[src/rtl/load_store_unit.sv]
// Memory-access stage: request/grant/response bus handshake, byte-lane steering and load extension.
// Optional REQ/RESP watchdog enabled by defining LSU_TIMEOUT_EN.
module load_store_unit #(
    parameter int TIMEOUT_CYCLES = 16
) (
    input  logic        clk,
    input  logic        rst_n,
    input  logic        req_valid_i,
    input  logic        req_we_i,
    input  logic [2:0]  funct3_i,
    input  logic [31:0] addr_i,
    input  logic [31:0] wdata_i,
    input  logic [4:0]  rd_addr_i,
    input  logic        flush_i,
    output logic        bus_req_o,
    output logic        bus_we_o,
    output logic [31:0] bus_addr_o,
    output logic [31:0] bus_wdata_o,
    output logic [3:0]  bus_be_o,
    input  logic        bus_gnt_i,
    input  logic        bus_rvalid_i,
    input  logic [31:0] bus_rdata_i,
    output logic        hold_o,
    output logic        reg_wr_en_o,
    output logic [4:0]  reg_wr_addr_o,
    output logic [31:0] reg_wr_data_o,
    output logic        fault_o,
    output logic [31:0] fault_addr_o
);

    typedef enum logic [1:0] {IDLE, REQ, RESP, WB} state_t;

    state_t      state;
    logic [2:0]  f3_q;
    logic [1:0]  off_q;
    logic [4:0]  rd_q;
    logic        discard_q;
    logic        legal;
    logic [3:0]  be_n;
    logic [31:0] wd_n;
    logic [7:0]  byte_sel;
    logic [15:0] half_sel;
    logic [31:0] ld_data;

`ifdef LSU_TIMEOUT_EN
    localparam int CNT_W = $clog2(TIMEOUT_CYCLES + 1);
    logic [CNT_W-1:0] cnt;
    logic             timeout;
    assign timeout = (cnt == CNT_W'(TIMEOUT_CYCLES - 1));
`endif

    function automatic logic is_legal(input logic we, input logic [2:0] f3, input logic [1:0] off);
        logic ok;
        if (we) ok = !f3[2] && (f3[1:0] != 2'b11);
        else    ok = (f3 != 3'd3) && (f3 != 3'd6) && (f3 != 3'd7);
        case (f3[1:0])
            2'b01:   ok = ok && !off[0];
            2'b10:   ok = ok && (off == 2'b00);
            default: ;
        endcase
        return ok;
    endfunction

    assign legal = is_legal(req_we_i, funct3_i, addr_i[1:0]);

    always_comb begin
        be_n = 4'hF;
        wd_n = wdata_i;
        if (req_we_i) begin
            case (funct3_i[1:0])
                2'b00: begin
                    be_n = 4'b0001 << addr_i[1:0];
                    wd_n = {4{wdata_i[7:0]}};
                end
                2'b01: begin
                    be_n = addr_i[1] ? 4'b1100 : 4'b0011;
                    wd_n = {2{wdata_i[15:0]}};
                end
                default: ;
            endcase
        end
    end

    // Extension uses the captured offset/width; funct3[2] selects zero-extension.
    always_comb begin
        case (off_q)
            2'b00:   byte_sel = bus_rdata_i[7:0];
            2'b01:   byte_sel = bus_rdata_i[15:8];
            2'b10:   byte_sel = bus_rdata_i[23:16];
            default: byte_sel = bus_rdata_i[31:24];
        endcase
        half_sel = off_q[1] ? bus_rdata_i[31:16] : bus_rdata_i[15:0];
        case (f3_q[1:0])
            2'b00:   ld_data = {{24{byte_sel[7] & ~f3_q[2]}}, byte_sel};
            2'b01:   ld_data = {{16{half_sel[15] & ~f3_q[2]}}, half_sel};
            default: ld_data = bus_rdata_i;
        endcase
    end

    always_comb begin
        case (state)
            IDLE:     hold_o = req_valid_i && legal;
            REQ:      hold_o = 1'b1;
            RESP:     hold_o = 1'b1;
            default:  hold_o = 1'b0;
        endcase
    end

    always_ff @(posedge clk or negedge rst_n) begin
        if (!rst_n) begin
            state         <= IDLE;
            bus_req_o     <= 1'b0;
            bus_we_o      <= 1'b0;
            bus_addr_o    <= '0;
            bus_wdata_o   <= '0;
            bus_be_o      <= '0;
            reg_wr_en_o   <= 1'b0;
            reg_wr_addr_o <= '0;
            reg_wr_data_o <= '0;
            fault_o       <= 1'b0;
            fault_addr_o  <= '0;
            f3_q          <= '0;
            off_q         <= '0;
            rd_q          <= '0;
            discard_q     <= 1'b0;
`ifdef LSU_TIMEOUT_EN
            cnt           <= '0;
`endif
        end else begin
            fault_o     <= 1'b0;
            reg_wr_en_o <= 1'b0;
            case (state)
                IDLE: begin
                    if (req_valid_i && !flush_i) begin
                        if (legal) begin
                            state       <= REQ;
                            bus_req_o   <= 1'b1;
                            bus_we_o    <= req_we_i;
                            bus_addr_o  <= {addr_i[31:2], 2'b00};
                            bus_be_o    <= be_n;
                            bus_wdata_o <= wd_n;
                            f3_q        <= funct3_i;
                            off_q       <= addr_i[1:0];
                            rd_q        <= rd_addr_i;
                            discard_q   <= 1'b0;
`ifdef LSU_TIMEOUT_EN
                            cnt         <= '0;
`endif
                        end else begin
                            fault_o      <= 1'b1;
                            fault_addr_o <= addr_i;
                        end
                    end
                end
                REQ: begin
                    // Grant wins over flush: the bus has already committed the access.
                    if (bus_gnt_i) begin
                        bus_req_o <= 1'b0;
                        discard_q <= flush_i;
                        state     <= bus_we_o ? IDLE : RESP;
`ifdef LSU_TIMEOUT_EN
                        cnt       <= '0;
`endif
                    end else if (flush_i) begin
                        bus_req_o <= 1'b0;
                        state     <= IDLE;
                    end
`ifdef LSU_TIMEOUT_EN
                    else if (timeout) begin
                        bus_req_o    <= 1'b0;
                        fault_o      <= 1'b1;
                        fault_addr_o <= {bus_addr_o[31:2], off_q};
                        state        <= IDLE;
                    end else begin
                        cnt <= cnt + 1'b1;
                    end
`endif
                end
                RESP: begin
                    if (flush_i) discard_q <= 1'b1;
                    if (bus_rvalid_i) begin
                        if (discard_q || flush_i) begin
                            state <= IDLE;
                        end else begin
                            reg_wr_en_o   <= (rd_q != 5'd0);
                            reg_wr_addr_o <= rd_q;
                            reg_wr_data_o <= ld_data;
                            state         <= WB;
                        end
                    end
`ifdef LSU_TIMEOUT_EN
                    else if (timeout) begin
                        fault_o      <= 1'b1;
                        fault_addr_o <= {bus_addr_o[31:2], off_q};
                        state        <= IDLE;
                    end else begin
                        cnt <= cnt + 1'b1;
                    end
`endif
                end
                default: state <= IDLE;
            endcase
        end
    end

endmodule

[config.mk]
export PLATFORM = asap7
export DESIGN_NAME = load_store_unit
export DESIGN_NICKNAME = d
export VERILOG_FILES = /design/src/rtl/load_store_unit.sv
export SDC_FILE = /design/constraint.sdc
export NUM_CORES = 1
export LEC_CHECK = 0
export BUFFER_PORTS_ARGS = -buffer_cell BUFx3_ASAP7_75t_R
export CAP_MARGIN = 20
export CORE_AREA = 2 2 22.6 22.8
export CORNER = BC
export DETAILED_ROUTE_END_ITERATION = 16
export DIE_AREA = 0 0 24.6 24.8
export GPL_TIMING_DRIVEN = 1
export SLEW_MARGIN = 20
export SYNTH_ARGS = -nofsm -noshare
export SYNTH_HDL_FRONTEND = slang
export SYNTH_SLANG_ARGS = --single-unit
[constraint.sdc]
# times in ps, capacitances in fF
create_clock -name clk -period 210 [get_ports clk]
set_clock_uncertainty 5 [all_clocks]
set_input_delay 0 -clock clk [delete_from_list [all_inputs] [get_ports clk]]
set_output_delay 0 -clock clk [all_outputs]
set_load 2 [all_outputs]
[asap7_excerpts/config.mk]
# Some lines of asap7/config.mk
# The design's config.mk overrides what is set with ?=.
export DONT_USE_CELLS          = *x1p*_ASAP7* *xp*_ASAP7*
export DONT_USE_CELLS          += SDF* ICG*
export PLACE_DENSITY ?= 0.60
export MIN_ROUTING_LAYER       ?= M2
export MIN_CLK_ROUTING_LAYER   ?= M4
export MAX_ROUTING_LAYER       ?= M7
[asap7_excerpts/tech.lef]
# Some lines of asap7/lef/asap7_tech_1x_201209.lef
LAYER M2
  TYPE ROUTING ;
  DIRECTION HORIZONTAL ;
  WIDTH 0.018 ;
  PITCH 0.045 0.036 ;
END M2
LAYER M3
  TYPE ROUTING ;
  DIRECTION VERTICAL ;
  PITCH 0.036 ;
  WIDTH 0.018 ;
END M3
LAYER M4
  TYPE ROUTING ;
  DIRECTION HORIZONTAL ;
  PITCH 0.048 ;
  WIDTH 0.024 ;
END M4
LAYER M5
  TYPE ROUTING ;
  DIRECTION VERTICAL ;
  PITCH 0.048 ;
  WIDTH 0.024 ;
END M5
LAYER M6
  TYPE ROUTING ;
  DIRECTION HORIZONTAL ;
  PITCH 0.064 ;
  WIDTH 0.032 ;
END M6
LAYER M7
  TYPE ROUTING ;
  DIRECTION VERTICAL ;
  PITCH 0.064 ;
  WIDTH 0.032 ;
  TYPE ROUTING ;
  DIRECTION VERTICAL ;
END M7
# Some lines of asap7/lef/asap7sc7p5t_28_R_1x_220121a.lef
SITE asap7sc7p5t
  CLASS CORE ;
  SIZE 0.054 BY 0.270 ;
END asap7sc7p5t
[asap7_excerpts/setRC.tcl]
# Some lines of asap7/setRC.tcl
# kohm/um and fF/um, for estimates until the routed wires are extracted.
set_layer_rc -layer M2 -resistance 4.62311E-02 -capacitance 1.84542E-01
set_layer_rc -layer M3 -resistance 3.63251E-02 -capacitance 1.53955E-01
set_layer_rc -layer M4 -resistance 2.03083E-02 -capacitance 1.89434E-01
set_layer_rc -layer M5 -resistance 1.93005E-02 -capacitance 1.71593E-01
set_layer_rc -layer M6 -resistance 1.18619E-02 -capacitance 1.76146E-01
set_layer_rc -layer M7 -resistance 1.25311E-02 -capacitance 1.47030E-01
set_wire_rc -signal -resistance 3.23151E-02 -capacitance 1.73323E-01
set_wire_rc -clock -resistance 5.13971E-02 -capacitance 1.44549E-01
[asap7_excerpts/cells.lib]
/* An excerpt, not the whole library; the values are those that the flow read. Cells: for some kinds
   of gate, the type with the most instances after synthesis of the first run. Some cells of the
   worst setup path after layout of the first run are included. Some of that path's arcs have their
   delay table, in full. The other tables are samples, cut to their first index points. Units and
   nominal conditions, the same in each file, are given once. Everything else is left out. */
/* asap7/lib/NLDM/asap7sc7p5t_AO_RVT_FF_nldm_211120.lib.gz */
library (asap7sc7p5t_AO_RVT_FF_nldm_211120) {
  delay_model : table_lookup;
  capacitive_load_unit (1,ff);
  leakage_power_unit : "1pW";
  time_unit : "1ps";
  voltage_unit : "1V";
  nom_temperature : 0;
  nom_voltage : 0.77;
  operating_conditions (PVT_0P77V_0C) {
    process : 1;
    temperature : 0;
    voltage : 0.77;
  }
  power_lut_template (power_template_7x7_x1) {
    variable_1 : input_transition_time;
    variable_2 : total_output_net_capacitance;
  }
  cell (AO21x1_ASAP7_75t_R) {
    area : 0.08748;
    leakage_power () {
      value : 82.0151;
    }
    pin (Y) {
      direction : output;
      function : "(A1 * A2) + (B)";
      max_capacitance : 46.08;
      internal_power () {
        related_pin : "B";
        when : "(!A1 * !A2)";
        rise_power (power_template_7x7_x1) {
          index_1 ("5, 10, 20");
          index_2 ("0.72, 1.44, 2.88");
          values ( \
            "0.124563, 0.130423, 0.135505", \
            "0.118582, 0.123404, 0.128664", \
            "0.11508, 0.119451, 0.125006" \
          );
        }
      }
    }
    pin (A1) {
      direction : input;
      capacitance : 0.620008;
      rise_capacitance : 0.620008;
      fall_capacitance : 0.611597;
    }
    pin (A2) {
      direction : input;
      capacitance : 0.634173;
      rise_capacitance : 0.634173;
      fall_capacitance : 0.634001;
    }
    pin (B) {
      direction : input;
      capacitance : 0.634463;
      rise_capacitance : 0.626818;
      fall_capacitance : 0.634463;
    }
  }
}
/* asap7/lib/NLDM/asap7sc7p5t_INVBUF_RVT_FF_nldm_220122.lib.gz */
library (asap7sc7p5t_INVBUF_RVT_FF_nldm_211120) {
  lu_table_template (delay_template_7x7_x1) {
    variable_1 : input_net_transition;
    variable_2 : total_output_net_capacitance;
  }
  cell (INVx1_ASAP7_75t_R) {
    area : 0.04374;
    leakage_power () {
      value : 32.6162;
    }
    pin (Y) {
      direction : output;
      function : "!A";
      max_capacitance : 46.08;
    }
    pin (A) {
      direction : input;
      capacitance : 0.683716;
      rise_capacitance : 0.683678;
      fall_capacitance : 0.683716;
    }
  }
  cell (INVx2_ASAP7_75t_R) {
    area : 0.05832;
    pin (Y) {
      direction : output;
      function : "!A";
      max_capacitance : 92.16;
      timing () {
        related_pin : "A";
        timing_sense : negative_unate;
        timing_type : combinational;
        cell_fall (delay_template_7x7_x1) {
          index_1 ("5, 10, 20, 40, 80, 160, 320");
          index_2 ("1.44, 2.88, 5.76, 11.52, 23.04, 46.08, 92.16");
          values ( \
            "4.47426, 6.20442, 9.5891, 16.3103, 29.6125, 56.3383, 109.688", \
            "5.5889, 7.70026, 11.1566, 17.8942, 31.1912, 57.9566, 111.218", \
            "7.02784, 9.84565, 14.151, 21.0103, 34.3626, 60.9401, 114.352", \
            "8.81972, 12.6278, 18.3764, 26.9845, 40.8532, 67.3162, 120.692", \
            "10.8972, 15.9492, 23.5895, 35.3561, 52.8341, 80.2448, 133.61", \
            "13.0908, 19.7824, 30.0078, 45.5245, 69.041, 104.484, 160.105", \
            "14.6247, 23.7224, 37.5652, 58.4144, 90.0868, 136.842, 207.862" \
          );
        }
      }
    }
    pin (A) {
      direction : input;
      capacitance : 1.32045;
      rise_capacitance : 1.31949;
      fall_capacitance : 1.32045;
    }
  }
}
/* asap7/lib/NLDM/asap7sc7p5t_SIMPLE_RVT_FF_nldm_211120.lib.gz */
library (asap7sc7p5t_SIMPLE_RVT_FF_nldm_250407) {
  lu_table_template (delay_template_7x7) {
    variable_1 : input_net_transition;
    variable_2 : total_output_net_capacitance;
  }
  cell (AND2x2_ASAP7_75t_R) {
    area : 0.08748;
    cell_leakage_power : 91.3895;
    leakage_power () {
      value : 91.3895;
    }
    pin (Y) {
      direction : output;
      function : "(A * B)";
      max_capacitance : 92.16;
    }
    pin (A) {
      direction : input;
      capacitance : 0.565527;
      rise_capacitance : 0.565527;
      fall_capacitance : 0.554236;
    }
    pin (B) {
      direction : input;
      capacitance : 0.577011;
      rise_capacitance : 0.576139;
      fall_capacitance : 0.577011;
    }
  }
  cell (NOR2x1_ASAP7_75t_R) {
    area : 0.08748;
    cell_leakage_power : 45.8729;
    leakage_power () {
      value : 45.8729;
    }
    pin (Y) {
      direction : output;
      function : "(!A * !B)";
      max_capacitance : 46.08;
    }
    pin (A) {
      direction : input;
      capacitance : 1.08944;
      rise_capacitance : 1.05275;
      fall_capacitance : 1.08944;
    }
    pin (B) {
      direction : input;
      capacitance : 1.10419;
      rise_capacitance : 1.10419;
      fall_capacitance : 1.10223;
    }
  }
  cell (NOR2x2_ASAP7_75t_R) {
    area : 0.1458;
    pin (Y) {
      direction : output;
      function : "(!A * !B)";
      max_capacitance : 92.16;
      timing () {
        related_pin : "A";
        timing_sense : negative_unate;
        timing_type : combinational;
        cell_rise (delay_template_7x7) {
          index_1 ("5, 10, 20, 40, 80, 160, 320");
          index_2 ("1.44, 2.88, 5.76, 11.52, 23.04, 46.08, 92.16");
          values ( \
            "6.8297, 8.7579, 12.5229, 19.9704, 34.7929, 64.4084, 123.62", \
            "8.0315, 10.0268, 13.8147, 21.2859, 36.1249, 65.7731, 124.969", \
            "9.58337, 11.9701, 16.1739, 23.7155, 38.6001, 68.2467, 127.481", \
            "11.6661, 14.6001, 19.6314, 28.2149, 43.3857, 73.1102, 132.35", \
            "14.1402, 18.0453, 24.4266, 34.8936, 52.2971, 82.6742, 142.055", \
            "16.9904, 22.2108, 30.758, 44.065, 65.2626, 100.323, 161.283", \
            "20.6604, 27.5909, 38.731, 56.3035, 83.4551, 126.25, 196.536" \
          );
        }
      }
    }
    pin (A) {
      direction : input;
      capacitance : 2.10831;
      rise_capacitance : 2.03878;
      fall_capacitance : 2.10831;
    }
    pin (B) {
      direction : input;
      capacitance : 2.22658;
      rise_capacitance : 2.22658;
      fall_capacitance : 2.22236;
    }
  }
  cell (OR3x2_ASAP7_75t_R) {
    area : 0.10206;
    pin (Y) {
      direction : output;
      function : "(A) + (B) + (C)";
      max_capacitance : 92.16;
      timing () {
        related_pin : "A";
        timing_sense : positive_unate;
        timing_type : combinational;
        cell_fall (delay_template_7x7) {
          index_1 ("5, 10, 20, 40, 80, 160, 320");
          index_2 ("1.44, 2.88, 5.76, 11.52, 23.04, 46.08, 92.16");
          values ( \
            "22.7368, 25.6574, 30.3851, 38.3175, 52.4881, 79.5631, 133.181", \
            "23.9562, 26.8677, 31.597, 39.5291, 53.6926, 80.7688, 134.41", \
            "26.8068, 29.7121, 34.4338, 42.3575, 56.557, 83.638, 137.268", \
            "32.2855, 35.246, 39.9826, 47.9098, 62.1098, 89.1965, 142.821", \
            "40.2805, 43.2826, 48.1743, 56.2906, 70.7073, 97.8667, 151.453", \
            "52.152, 55.3652, 60.4281, 68.5809, 82.9737, 110.359, 164.051", \
            "70.3984, 73.9392, 79.4132, 87.9408, 102.48, 129.606, 183.379" \
          );
        }
      }
    }
    pin (A) {
      direction : input;
      capacitance : 0.654571;
      rise_capacitance : 0.654571;
      fall_capacitance : 0.653536;
    }
    pin (B) {
      direction : input;
      capacitance : 0.613134;
      rise_capacitance : 0.601292;
      fall_capacitance : 0.613134;
    }
    pin (C) {
      direction : input;
      capacitance : 0.643408;
      rise_capacitance : 0.630368;
      fall_capacitance : 0.643408;
    }
  }
}
/* asap7/lib/NLDM/asap7sc7p5t_SEQ_RVT_FF_nldm_220123.lib */
library (asap7sc7p5t_SEQ_RVT_FF_nldm_220123) {
  power_lut_template (passive_power_template_7x1) {
    variable_1 : input_transition_time;
  }
  cell (DFFASRHQNx1_ASAP7_75t_R) {
    area : 0.37908;
    leakage_power () {
      value : 190.671;
    }
    pin (QN) {
      direction : output;
      function : "IQN";
      max_capacitance : 46.08;
    }
    pin (CLK) {
      direction : input;
      capacitance : 0.503152;
      rise_capacitance : 0.503152;
      fall_capacitance : 0.502958;
      internal_power () {
        when : "(!D * !RESETN * !SETN * !QN)";
        rise_power (passive_power_template_7x1) {
          index_1 ("5, 10");
          values ( \
            "0.3345, 0.32966" \
          );
        }
      }
    }
    pin (D) {
      direction : input;
      capacitance : 0.623429;
      rise_capacitance : 0.623429;
      fall_capacitance : 0.620511;
    }
    pin (RESETN) {
      direction : input;
      capacitance : 0.802909;
      rise_capacitance : 0.802909;
      fall_capacitance : 0.800303;
    }
    pin (SETN) {
      direction : input;
      capacitance : 1.16446;
      rise_capacitance : 1.16211;
      fall_capacitance : 1.16446;
    }
    ff (IQN,IQNN) {
      clear : "!SETN";
      clocked_on : "CLK";
      next_state : "!D";
      preset : "!RESETN";
    }
  }
}
* Word-level counts from Yosys, hierarchy flattened
Cells that the tools add are included.
W data, S select, Z words.
** Operators by class
- Eq/ne operators :: 17
- Reduce and logical (&&, ||, !) cells :: 26
- Muxes and demuxes :: 35
- Bitwise operators :: 5
- Shift-type cells :: 1
** Operator list (number)
- $pmux W32 S2 :: 2
- $mux W32 :: 1
- $pmux W8 S3 :: 1
- $mux W16 :: 1
- $mux W1 :: 15
- $mux W2 :: 7
- $ne A2 B2 Y1 const B :: 6
- $logic_not A2 Y1 :: 5
- $ne A3 B3 Y1 const B :: 3
- $reduce_and A3 Y1 :: 3
- $eq A2 B1 Y1 const B :: 4
- $mux W4 :: 2
- $pmux W4 S2 :: 1
- $reduce_and A4 Y1 :: 2
- $logic_and A1 B1 Y1 :: 7
- $eq A2 B2 Y1 const B :: 3
- $pmux W1 S2 :: 3
- $pmux W2 S3 :: 1
- $reduce_and A5 Y1 :: 1
- $reduce_bool A5 Y1 :: 1
- $shl A1 B2 Y4 const A :: 1
- $logic_not A1 Y1 :: 3
- $ne A3 B2 Y1 const B :: 1
- $not A1 Y1 :: 3
- 6 further kinds :: 7
** Word-level totals
- Input port bits :: 111
- Word-level logic and storage cells :: 99
- Output and inout port bits :: 142
- Register bits after elaboration :: 152

* Depth between registers and ports, before layout
Gate-level depths: netlist of the first run.
- Depth after elaboration :: 9
- Gate-level depth with buffers :: 7
- Depth with buffers taken out :: 5

* Worst setup path after synthesis of the first run
Ideal clock, no wire load.
- Path type :: register to register
- From :: register state[1]
- To :: register reg_wr_data_o[10]
- Arrival :: 179.1 ps
- Data required time :: 190.3 ps
- Setup time :: 14.7 ps
- Buffers on the path :: 2
- Stages on the path, launching flop included :: 7
- Slack :: 11.3 ps
- Cells stage by stage :: DFFASRHQNx1 INVx2 AND4x1 AND2x2 BUFx2 BUFx3 OA22x2
** Between the ends
- Word-level cells in the longest chain between the ends :: 2
** RTL lines
- start, declared :: RTL line 33 : state_t state;
- start signal, assigned :: RTL line 160 : state <= bus_we_o ? IDLE : RESP;
- $eq A2 B2 Y1 :: RTL line 132 : case (state)
- $reduce_and A3 Y1 (no line)
- end signal, assigned :: RTL line 187 : reg_wr_data_o <= ld_data;
- end, declared :: RTL line 26 : output logic [31:0] reg_wr_data_o,
No other way between the ends.
A chain may end at the register's enable or synchronous reset.

* Worst setup path after layout of the first run
- From :: register state[1]
- To :: register bus_wdata_o[3]
** Between the ends
- Word-level cells in the longest chain between the ends :: 2
** RTL lines
- $logic_not A2 Y1 :: RTL line 132
- $reduce_and A3 Y1 (no line)
- end signal, assigned :: RTL line 141 : bus_wdata_o <= wd_n;
- end, declared :: RTL line 18 : output logic [31:0] bus_wdata_o,
No other way between the ends.

* Use of the excerpt's cells after synthesis of the first run
** Cells by type
- INVx1 :: number 155, area of all instances 6.780 um2
- DFFASRHQNx1 :: number 152, area of all instances 57.620 um2
- AO21x1 :: number 101, area of all instances 8.835 um2
- AND2x2 :: number 78, area of all instances 6.823 um2
- NOR2x1 :: number 38, area of all instances 3.324 um2
- INVx2 :: number 2, area of all instances 0.117 um2
- NOR2x2 :: number 1, area of all instances 0.146 um2
- other types (27) :: number 257, area of all instances 28.898 um2
- total :: number 784, area of all instances 112.543 um2

* Worst setup path after layout of the first run, arc by arc
With extracted wires. A load is pins plus wire; the timer also models wire resistance, so a delay can differ from the table's value at that load.
** Start of the path
- Path type :: register to register
- Launch clock arrival :: 64.6 ps
** Arcs
- DFFASRHQNx1 :: timing arc CLK -> QN, edges rise -> rise, wire delay to the input 0.0 ps, input transition 12.9 ps, fanout 5, load capacitance 4.40 fF, arc delay 53.6 ps
- INVx2 :: timing arc A -> Y, edges rise -> fall, wire delay to the input 0.3 ps, input transition 37.4 ps, fanout 3, load capacitance 2.43 fF, arc delay 11.0 ps
- OR3x2 :: timing arc A -> Y, edges fall -> fall, wire delay to the input 0.3 ps, input transition 14.4 ps, fanout 3, load capacitance 4.12 fF, arc delay 30.0 ps
- NOR2x2 :: timing arc A -> Y, edges fall -> rise, wire delay to the input 0.3 ps, input transition 17.8 ps, fanout 4, load capacitance 4.87 fF, arc delay 14.2 ps
- BUFx3 :: timing arc A -> Y, edges rise -> rise, wire delay to the input 0.2 ps, input transition 20.6 ps, fanout 26, load capacitance 23.66 fF, arc delay 29.9 ps
- AND2x2 :: timing arc B -> Y, edges rise -> rise, wire delay to the input 13.5 ps, input transition 68.6 ps, fanout 1, load capacitance 0.71 fF, arc delay 24.2 ps
- AO21x1 :: timing arc B -> Y, edges rise -> rise, wire delay to the input 0.1 ps, input transition 8.0 ps, fanout 1, load capacitance 0.71 fF, arc delay 11.2 ps
** End of the path
- Arrival :: 253.4 ps
- Data required time :: 256.4 ps
- Slack :: 3.0 ps

==> results.json, run 1 <==
{
  "p_per_area_nw_per_um2": 29520,
  "crit_path_end_kind": "register",
  "portBuffers": 250,
  "vias": 11335,
  "hold_class": "in2reg",
  "whs_path_depth": 7,
  "outcome": "completed",
  "gr-total-overflow": 0,
  "fillers": 1948,
  "cts_buffers": 17,
  "crit_fanout": 26,
  "final.period_utilization_pct": 98.58,
  "drc_errors": 0,
  "setup_tns_ps": 0,
  "r2r-start": "state[1]",
  "multi_input_area_um2": 42.38,
  "viasPerCell": 5.985,
  "num_rows": 76,
  "drtPass1Iterations": 4,
  "htree_levels": 4,
  "ant_nets": 0,
  "synth_area_um2": 112.5,
  "clk_pin_slew_ps": 13,
  "top_layer": "M5",
  "drv_cap": 0,
  "clkSinkCount": 152,
  "synth_common_cells": "INVx1, DFFASRHQNx1, AO21x1",
  "track_usage_pct": 7.209,
  "syn2layout_area_growth_pct": 67.72,
  "final-seq-area_um2": 57.62,
  "cp-start-kind": "register",
  "die_area_um2": 610.1,
  "syn_inst": 784,
  "die_height_um": 24.80,
  "irDropWorstVdd_mv": 6.868,
  "num-nets-final": 1840,
  "cts.path.max_buffers": 2,
  "ys.flop_type": "DFFASRHQNx1",
  "routedWlPerCell_um": 2.145,
  "synth.top_cell.area_share_pct": 51.20,
  "io_pins": 253,
  "placed_cells": 1328,
  "rr_worst_depth": 6,
  "die_w_um": 24.60,
  "worstMarginPinSlew_ps": 142.2,
  "gp_congestion": 0.5592,
  "maxSlewViolCount": 0,
  "wl_m4_um": 491,
  "min_from": "bus_rvalid_i",
  "yosysMostFrequentCell": "INVx1",
  "postLayoutCellArea_um2": 188.8,
  "initial_utilization_pct": 26.73,
  "crit_family": "simple AND/OR/NAND/NOR gates",
  "wl_m2_um": 1336,
  "synth.area.top_cells": "DFFASRHQNx1, AO21x1, AND2x2, INVx1, NOR2x1",
  "core_um2": 421.1,
  "ys_ff_latch": 152,
  "synth.largest_area_cell": "DFFASRHQNx1",
  "avgSynthCellArea_um2": 0.1435,
  "finalPower_mw": 5.573,
  "setup_violations": 0,
  "slowest_stage": "DFFASRHQNx1",
  "yosys_warnings": 1,
  "hold_end": "reg_wr_en_o",
  "ys_seq_area_share_pct": 51.20,
  "async_flop_share_pct": 100.0,
  "clock_latency_ps": 65,
  "place_hpwl_um": 2638,
  "worstPathCellList": "INVx2 > OR3x2 > NOR2x2 > BUFx3 > AND2x2 > AO21x1",
  "grt_max_degree": 41,
  "drive_gt1_share_pct": 59.01,
  "root_buffer": "BUFx4",
  "place_area_um2": 144.1,
  "utilization_pct": 44.83,
  "pre_cts_ws_ps": 13.02,
  "path_buf_inv": 2,
  "wl_um": 4062,
  "fmax_mhz": 4830,
  "ys_types": 34,
  "slew_headroom_pct": 55.58,
  "layout_min_cycle_time_ps": 207.0,
  "required_ps": 256,
  "n_antenna_cell": 0,
  "max_stage_delay_ps": 54,
  "grt_pass1_vias": 9535,
  "arrival_ps": 253,
  "hold_viol": 0,
  "r2r-end": "bus_wdata_o[3]",
  "instances_no_fill": 1894,
  "holdWs_ps": 3.039,
  "r2r_slack_ps": 3,
  "routed-wl-m3_um": 2038,
  "cts_tree": "done",
  "rsz0062_at_grt": "yes",
  "grt_pass1_wl_um": 5472,
  "worst_slack_ps": 2.975,
  "critical_path_class": "reg2reg",
  "first_iter_violations": 237,
  "leakage_nw": 103.2
}
[layer usage]
metal | vias up | track usage, %
M3 | 815 | 14.47
M1 | 4273 | -
M4 | 171 | 3.949
M6 | 0 | 0
M5 | 0 | 2.671
M2 | 6076 | 14.29
M7 | - | 0
[flip-flops by register name, summed over array words and instances (netlist names), 2 cells and up]
signal / count
reg_wr_addr_o: 5
rd_q: 5
reg_wr_data_o: 32
bus_be_o: 4
fault_addr_o: 32
state: 2
bus_wdata_o: 32
off_q: 2
f3_q: 3
bus_addr_o: 30
[layout make-up]
| class | instances | share of cell area, % |
|---|---|---|
| sequential | 152 | 30.53 |
| clock buffer | 21 | 2.248 |
| inverter | 158 | 3.692 |
| timing repair buffer | 821 | 34.51 |
| tie | 154 | 3.569 |
| clock inverter | 11 | 0.6488 |
| multi-input combinational | 425 | 22.45 |
| tap | 152 | 2.348 |
[where the power goes]
part	leakage (nW)	internal (mW)	switching, mW
Sequential	17.7	1.68	0.249
Clock	4.82	0.603	0.486
Combinational	80.8	1.38	1.18
Total	103	3.66	1.91
[cell usage in the layout (no fill, tap or decap), types with 22 or more instances in the layout]
cell type,Yosys,final
BUFx2,22,532
INVx1,155,155
DFFASRHQNx1,152,152
OA21x2,22,22
AO21x2,27,27
BUFx3,7,272
NOR2x1,38,38
TIEHIx1,1,152
AO21x1,101,101
AOI22x1,22,22
AND2x2,78,78
[worst register-to-register path, stage by stage, from the launching register on]
cell	delay (ps)
DFFASRHQNx1	54
INVx2	11
OR3x2	30
NOR2x2	15
BUFx3	30
AND2x2	38
AO21x1	11
[how the worst max path moves through the flow]
| stage | start | to | slack (ps) | depth (start not counted) |
|---|---|---|---|---|
| final | state[1] | bus_wdata_o[3] | 3 | 6 |
| after global routing | state[1] | bus_wdata_o[7] | -0.08 | 6 |
| after CTS | state[0] | fault_addr_o[5] | 1 | 6 |
| after detailed placement | state[1] | reg_wr_addr_o[1] | 13 | 5 |
| after global placement | state[1] | reg_wr_addr_o[1] | 15 | 5 |
| after floorplan | state[1] | reg_wr_data_o[10] | 11 | 6 |
[cell families after synthesis]
| logic type | after synthesis | share of synthesized area, % |
|---|---|---|
| AO/OA/AOI/OAI | 243 | 23.14 |
| buffers and inverters | 205 | 11.14 |
| AND/OR/NAND/NOR | 182 | 14.44 |
| flip-flops | 152 | 51.20 |
| other | 2 | 0.07773 |
[repair_timing]
item / in CTS / in global routing
gates resized for setup: 0 / 3
endpoints found under the setup margin: 0 / 13
hold endpoints to repair: 304 / 88
setup buffers: 0 / 2
hold buffers: 276 / 256
Power figures use the tool's default switching activity.
==> run 2, diff against run 1 <==
--- a/config.mk
+++ b/config.mk
@@ -7,11 +7,12 @@
 export LEC_CHECK = 0
 export BUFFER_PORTS_ARGS = -buffer_cell BUFx3_ASAP7_75t_R
 export CAP_MARGIN = 20
-export CORE_AREA = 2 2 22.6 22.8
+export CORE_AREA = 2 2 22.6 14.6
 export CORNER = BC
 export DETAILED_ROUTE_END_ITERATION = 16
-export DIE_AREA = 0 0 24.6 24.8
+export DIE_AREA = 0 0 24.6 16.6
 export GPL_TIMING_DRIVEN = 1
+export PLACE_DENSITY = 0.71
 export SLEW_MARGIN = 20
 export SYNTH_ARGS = -nofsm -noshare
 export SYNTH_HDL_FRONTEND = slang
==> run 2 against run 1 <==
- global-route usage is 2.8 points higher
- flip-flop and latch count stayed put
- combinational power hardly changed
- clock-buffer cell count stayed put
- worst hold slack worse by 1.6 ps
- register-to-register slack better by 2 ps
- worst setup slack better by 2.3 ps
- die area is 33% lower
- largest cell class unchanged
- largest power group unchanged
- critical path depth is 2 higher
==> results.json, run 2 (synthesis gave the netlist of run 1 again) <==
{
  "routed-wl-m3_um": 1951,
  "p_seq_share_pct": 34.8,
  "initial_utilization_pct": 44.16,
  "arrival_ps": 250,
  "clk_pin_slew_ps": 17,
  "drc_errors": 0,
  "cts_tree": "done",
  "final-seq-area_um2": 57.62,
  "htree_levels": 4,
  "syn2layout_area_growth_pct": 63.70,
  "root_buffer": "BUFx4",
  "comb_power_share_pct": 45.9,
  "drtPass1Iterations": 4,
  "holdWs_ps": 1.454,
  "die_height_um": 16.60,
  "multi_input_area_um2": 42.54,
  "cp-start-kind": "register",
  "wl_m2_um": 1231,
  "cp-startpoint": "state[1]",
  "io_pins": 253,
  "vias": 11475,
  "die_area_um2": 408.4,
  "slew_headroom_pct": 68.45,
  "instances_no_fill": 1803,
  "routedWlPerCell_um": 2.166,
  "num_rows": 46,
  "maxSlewViolCount": 0,
  "required_ps": 255,
  "switching_share_pct": 34.35,
  "core_um2": 254.9,
  "grt_pass1_wl_um": 5251,
  "crit_fanout": 24,
  "setup_violations": 0,
  "rsz0062_at_grt": "no",
  "drive_gt1_share_pct": 58.27,
  "finalPower_mw": 5.548,
  "wl_um": 3905,
  "fillers": 1152,
  "drv_cap": 0,
  "viasPerCell": 6.364,
  "r2r_slack_ps": 5,
  "cts.path.max_buffers": 2,
  "fmax_mhz": 4884,
  "place_hpwl_um": 2421,
  "clkSinkCount": 152,
  "critical_path_class": "reg2reg",
  "irDropWorstVdd_mv": 10.05,
  "portBuffers": 250,
  "leakage_nw": 101.6,
  "wl_m4_um": 535,
  "p_sw_mw": 1.906,
  "r2r-end": "bus_wdata_o[30]",
  "largestRegisters": "bus_wdata_o: 32 flops, fault_addr_o: 32 flops, reg_wr_data_o: 32 flops",
  "final_cell_mix": "BUFx2, BUFx3, INVx1",
  "worstSetupEndpoint": "bus_wdata_o[30]",
  "cts_buffers": 17,
  "grt_max_degree": 50,
  "placed_cells": 1268,
  "outcome": "completed",
  "layout_min_cycle_time_ps": 204.7,
  "final.period_utilization_pct": 97.49,
  "r2r-start": "state[1]",
  "hold_class": "in2reg",
  "intPower_mw": 3.642,
  "ant_nets": 0,
  "crit_path_end_kind": "register",
  "gp_congestion": 0.5733,
  "clock_latency_ps": 63,
  "p_per_area_nw_per_um2": 30120,
  "worstMarginPinSlew_ps": 101.0,
  "hold_viol": 0,
  "first_iter_violations": 318,
  "num-nets-final": 1809,
  "gr-total-overflow": 0,
  "grt_pass1_vias": 9506,
  "n_antenna_cell": 0,
  "power_frac_clock_pct": 19.4,
  "die_w_um": 24.60,
  "rr_worst_depth": 8,
  "setup_tns_ps": 0,
  "track_usage_pct": 10.02,
  "final_common_cell": "BUFx2"
}
-- run 2: routing by layer --
metal / up-vias / part of all wire, % / global-route usage, %
M7: - / 0 / 0
M6: 0 / 0 / 0
M5: 6 / 4.8 / 3.684
M4: 203 / 14 / 4.921
M3: 988 / 50 / 19.46
M2: 6066 / 32 / 21.11
M1: 4212 / - / -
-- run 2: power groups by stage --
stage / clock, mW / combinational, mW / sequential [mW]
after floorplan: 0 / 1.37 / 1.91
after global placement: 0 / 2.24 / 1.94
after detailed placement: 0 / 2.25 / 1.94
after CTS: 1.08 / 2.40 / 1.92
after global routing: 1.12 / 2.65 / 1.95
final: 1.07 / 2.55 / 1.93
-- run 2: worst min path at each step --
stage | start | to | slack, ps | cells after the start
after floorplan | rst_n | bus_addr_o[10] | -22 | 0
after global placement | rst_n | reg_wr_data_o[22] | 2 | 1
after detailed placement | rst_n | reg_wr_data_o[20] | 3 | 1
after CTS | bus_rdata_i[24] | reg_wr_data_o[24] | -42 | 4
after global routing | bus_rdata_i[7] | reg_wr_data_o[7] | 0.5 | 6
final | bus_rdata_i[7] | reg_wr_data_o[7] | 1 | 6
-- run 2: area by class of cell --
cell class / count / area share [%]
Tie cell: 154 / 3.656
Inverter: 158 / 3.783
Clock inverter: 11 / 0.5461
Multi-Input combinational cell: 426 / 23.09
Timing Repair Buffer: 789 / 33.89
Clock buffer: 21 / 2.303
Tap cell: 92 / 1.456
Sequential cell: 152 / 31.28
-- run 2: what timing repair did --
action	CTS	global route
resized for setup	0	3
hold buffers	263	237
hold endpoints to repair	304	80
setup buffers	0	2
setup endpoints to repair	0	9
-- run 2: metrics by stage --
stage | util [%] | setup slack, ps | area [um^2]
global placement | 55.77 | 15.01 | 142.1
CTS | 65.35 | 2.886 | 166.5
detailed placement | 55.77 | 14.21 | 142.1
finish | 72.29 | 5.262 | 184.2
global route | 72.29 | 0.5823 | 184.2
floorplan | - | 11.27 | 119.2
-- run 2: worst max-delay path: stages (launching register included) --
cell and delay (ps):
DFFASRHQNx1 45, INVx2 9, OR3x2 30, NOR2x2 17, BUFx6f 22, OA211x2 22
BUFx2 13, AO21x1 11, BUFx2 13
==> run 3, diff against run 2 <==
--- a/config.mk
+++ b/config.mk
@@ -7,12 +7,13 @@
 export LEC_CHECK = 0
 export BUFFER_PORTS_ARGS = -buffer_cell BUFx3_ASAP7_75t_R
 export CAP_MARGIN = 20
-export CORE_AREA = 2 2 22.6 14.6
+export CORE_AREA = 2 2 20.8 13.5
 export CORNER = BC
 export DETAILED_ROUTE_END_ITERATION = 16
-export DIE_AREA = 0 0 24.6 16.6
+export DIE_AREA = 0 0 22.8 15.5
 export GPL_TIMING_DRIVEN = 1
-export PLACE_DENSITY = 0.71
+export PLACE_DENSITY = 0.82
+export RECOVER_POWER = 50
 export SLEW_MARGIN = 20
 export SYNTH_ARGS = -nofsm -noshare
 export SYNTH_HDL_FRONTEND = slang
==> run 3 against run 2 <==
- non-clock buffer count fell by 12
- critical path depth is 1 lower
- sequential power is essentially flat
- die area down 13%
- worst setup slack lost 5.1 ps
- final cell count fell by 1.2%
- via count increased by 5.0%
- flip-flop and latch count is the same
- power is 0.42% higher
==> results.json, run 3 (synthesis gave the netlist of run 1 again) <==
{
  "gp_congestion": 0.5821,
  "place_hpwl_um": 2409,
  "comb_power_share_pct": 45.6,
  "clk_pin_slew_ps": 13,
  "p_per_area_nw_per_um2": 30600,
  "n_antenna_cell": 0,
  "gr-total-overflow": 0,
  "wl_um": 4396,
  "final_cell_mix": "BUFx2, BUFx3, INVx1",
  "worstPathCellList": "INVx1 > BUFx3 > NAND2x1 > BUFx2 > OA211x2 > BUFx2 > AOI22x1",
  "intPower_mw": 3.607,
  "arrival_ps": 253,
  "clock_latency_ps": 63,
  "routed-wl-m3_um": 2210,
  "setup_violations": 0,
  "drive_gt1_share_pct": 57.95,
  "ant_nets": 0,
  "rr_worst_depth": 7,
  "required_ps": 253,
  "grt_max_degree": 41,
  "first_iter_violations": 287,
  "final.period_utilization_pct": 99.91,
  "grt_pass1_wl_um": 5277,
  "max_stage_delay_ps": 62,
  "worstMarginPinSlew_ps": 137.3,
  "drv_cap": 0,
  "hold_class": "in2reg",
  "clkSinkCount": 152,
  "cp-startpoint": "f3_q[1]",
  "portBuffers": 250,
  "cts_tree": "done",
  "final-seq-area_um2": 57.62,
  "multi_input_area_um2": 42.38,
  "drtPass1Iterations": 4,
  "layout_min_cycle_time_ps": 209.8,
  "slowest_stage": "DFFASRHQNx1",
  "viasPerCell": 6.763,
  "crit_family": "buffers and inverters",
  "htree_levels": 4,
  "die_w_um": 22.80,
  "cp_common_cell": "BUFx2",
  "min_from": "addr_i[18]",
  "whs_path_depth": 7,
  "cts_buffers": 17,
  "irDropWorstVdd_mv": 13.68,
  "path_buf_inv": 4,
  "crit_fanout": 9,
  "r2r-start": "f3_q[1]",
  "cts_setup_buffers": 0,
  "syn2layout_area_growth_pct": 61.77,
  "largestRegisters": "bus_wdata_o: 32 flops, fault_addr_o: 32 flops, reg_wr_data_o: 32 flops",
  "slew_headroom_pct": 57.08,
  "p_sw_mw": 1.964,
  "p_seq_share_pct": 35.0,
  "io_pins": 253,
  "holdWs_ps": 3.606,
  "grt_pass1_vias": 9418,
  "drc_errors": 0,
  "worstSetupPathDepth": 7,
  "cp-start-kind": "register",
  "initial_utilization_pct": 52.96,
  "power_frac_clock_pct": 19.4,
  "critical_path_class": "reg2reg",
  "vias": 12052,
  "cts.path.max_buffers": 2,
  "routedWlPerCell_um": 2.467,
  "die_height_um": 15.50,
  "final_common_cell": "BUFx2",
  "leakage_nw": 99.50,
  "die_area_um2": 353.4,
  "crit_path_end_kind": "register",
  "switching_share_pct": 35.25,
  "fillers": 772,
  "wl_m4_um": 765,
  "num_rows": 42,
  "maxSlewViolCount": 0,
  "root_buffer": "BUFx4",
  "hold_viol": 0,
  "core_um2": 212.5,
  "num-nets-final": 1796,
  "utilization_pct": 85.68,
  "outcome": "completed",
  "track_usage_pct": 11.73,
  "wl_m2_um": 1182,
  "fmax_mhz": 4766
}
[run 3: cell types whose count changed in the layout (fill, tap and decap cells not counted), sizes merged]
cell	delta
NAND2	-1
BUF	-9
INV	-3
[run 3: final timing paths]
check / slack, ps / end
hold / removal: 4 / fault_addr_o[18]
setup / recovery: 0.2 / reg_wr_data_o[11]
min in group asynchronous: 16 / bus_wdata_o[26]
max in group asynchronous: 100 / bus_wdata_o[9]
setup reg to reg: 0.2 / reg_wr_data_o[11]
hold reg to reg: 34 / bus_be_o[3]
[run 3: power groups by stage]
stage | clock network (mW) | registers, mW | logic, mW
final | 1.08 | 1.95 | 2.54
after global routing | 1.11 | 1.97 | 2.63
after CTS | 1.07 | 1.93 | 2.41
after detailed placement | 0 | 1.95 | 2.25
after global placement | 0 | 1.94 | 2.23
after floorplan | 0 | 1.91 | 1.37
[run 3: repair_timing]
action / in CTS / in global routing
gates resized for setup: 0 / 2
endpoints found under the hold margin: 304 / 79
hold buffers: 263 / 230
endpoints found under the setup margin: 0 / 7
[run 3: per-stage QoR]
stage	instance area, um^2	worst slack [ps]	instances	total power [mW]	setup TNS (ps)
floorplan	119.2	11.27	936	3.273	0
global placement	141.7	17.61	1257	4.165	0
detailed placement	141.7	16.29	1257	4.194	0
CTS	166.2	5.543	1552	5.400	0
global route	182.1	-2.700	1782	5.705	-5.884
finish	182.1	0.1822	1782	5.571	0
[run 3: layer usage]
metal	GRT usage [%]	up-vias
M7	0	-
M6	0	0
M5	3.996	6
M4	6.302	233
M3	22.93	1419
M2	24.45	6209
M1	-	4185
[run 3: layout make-up]
| type | count | area share [%] |
|---|---|---|
| timing repair buffer | 777 | 33.31 |
| sequential | 152 | 31.65 |
| multi-input combinational | 425 | 23.28 |
| inverter | 158 | 3.828 |
| tie | 154 | 3.700 |
| clock buffer | 24 | 2.507 |
| tap | 84 | 1.345 |
| clock inverter | 8 | 0.3844 |
[run 3: worst min-delay path, stage by stage]
cell and delay, ps:
BUFx2 11, BUFx2 12, BUFx2 12, BUFx3 11, BUFx2 12, BUFx2 13, AO21x1 14
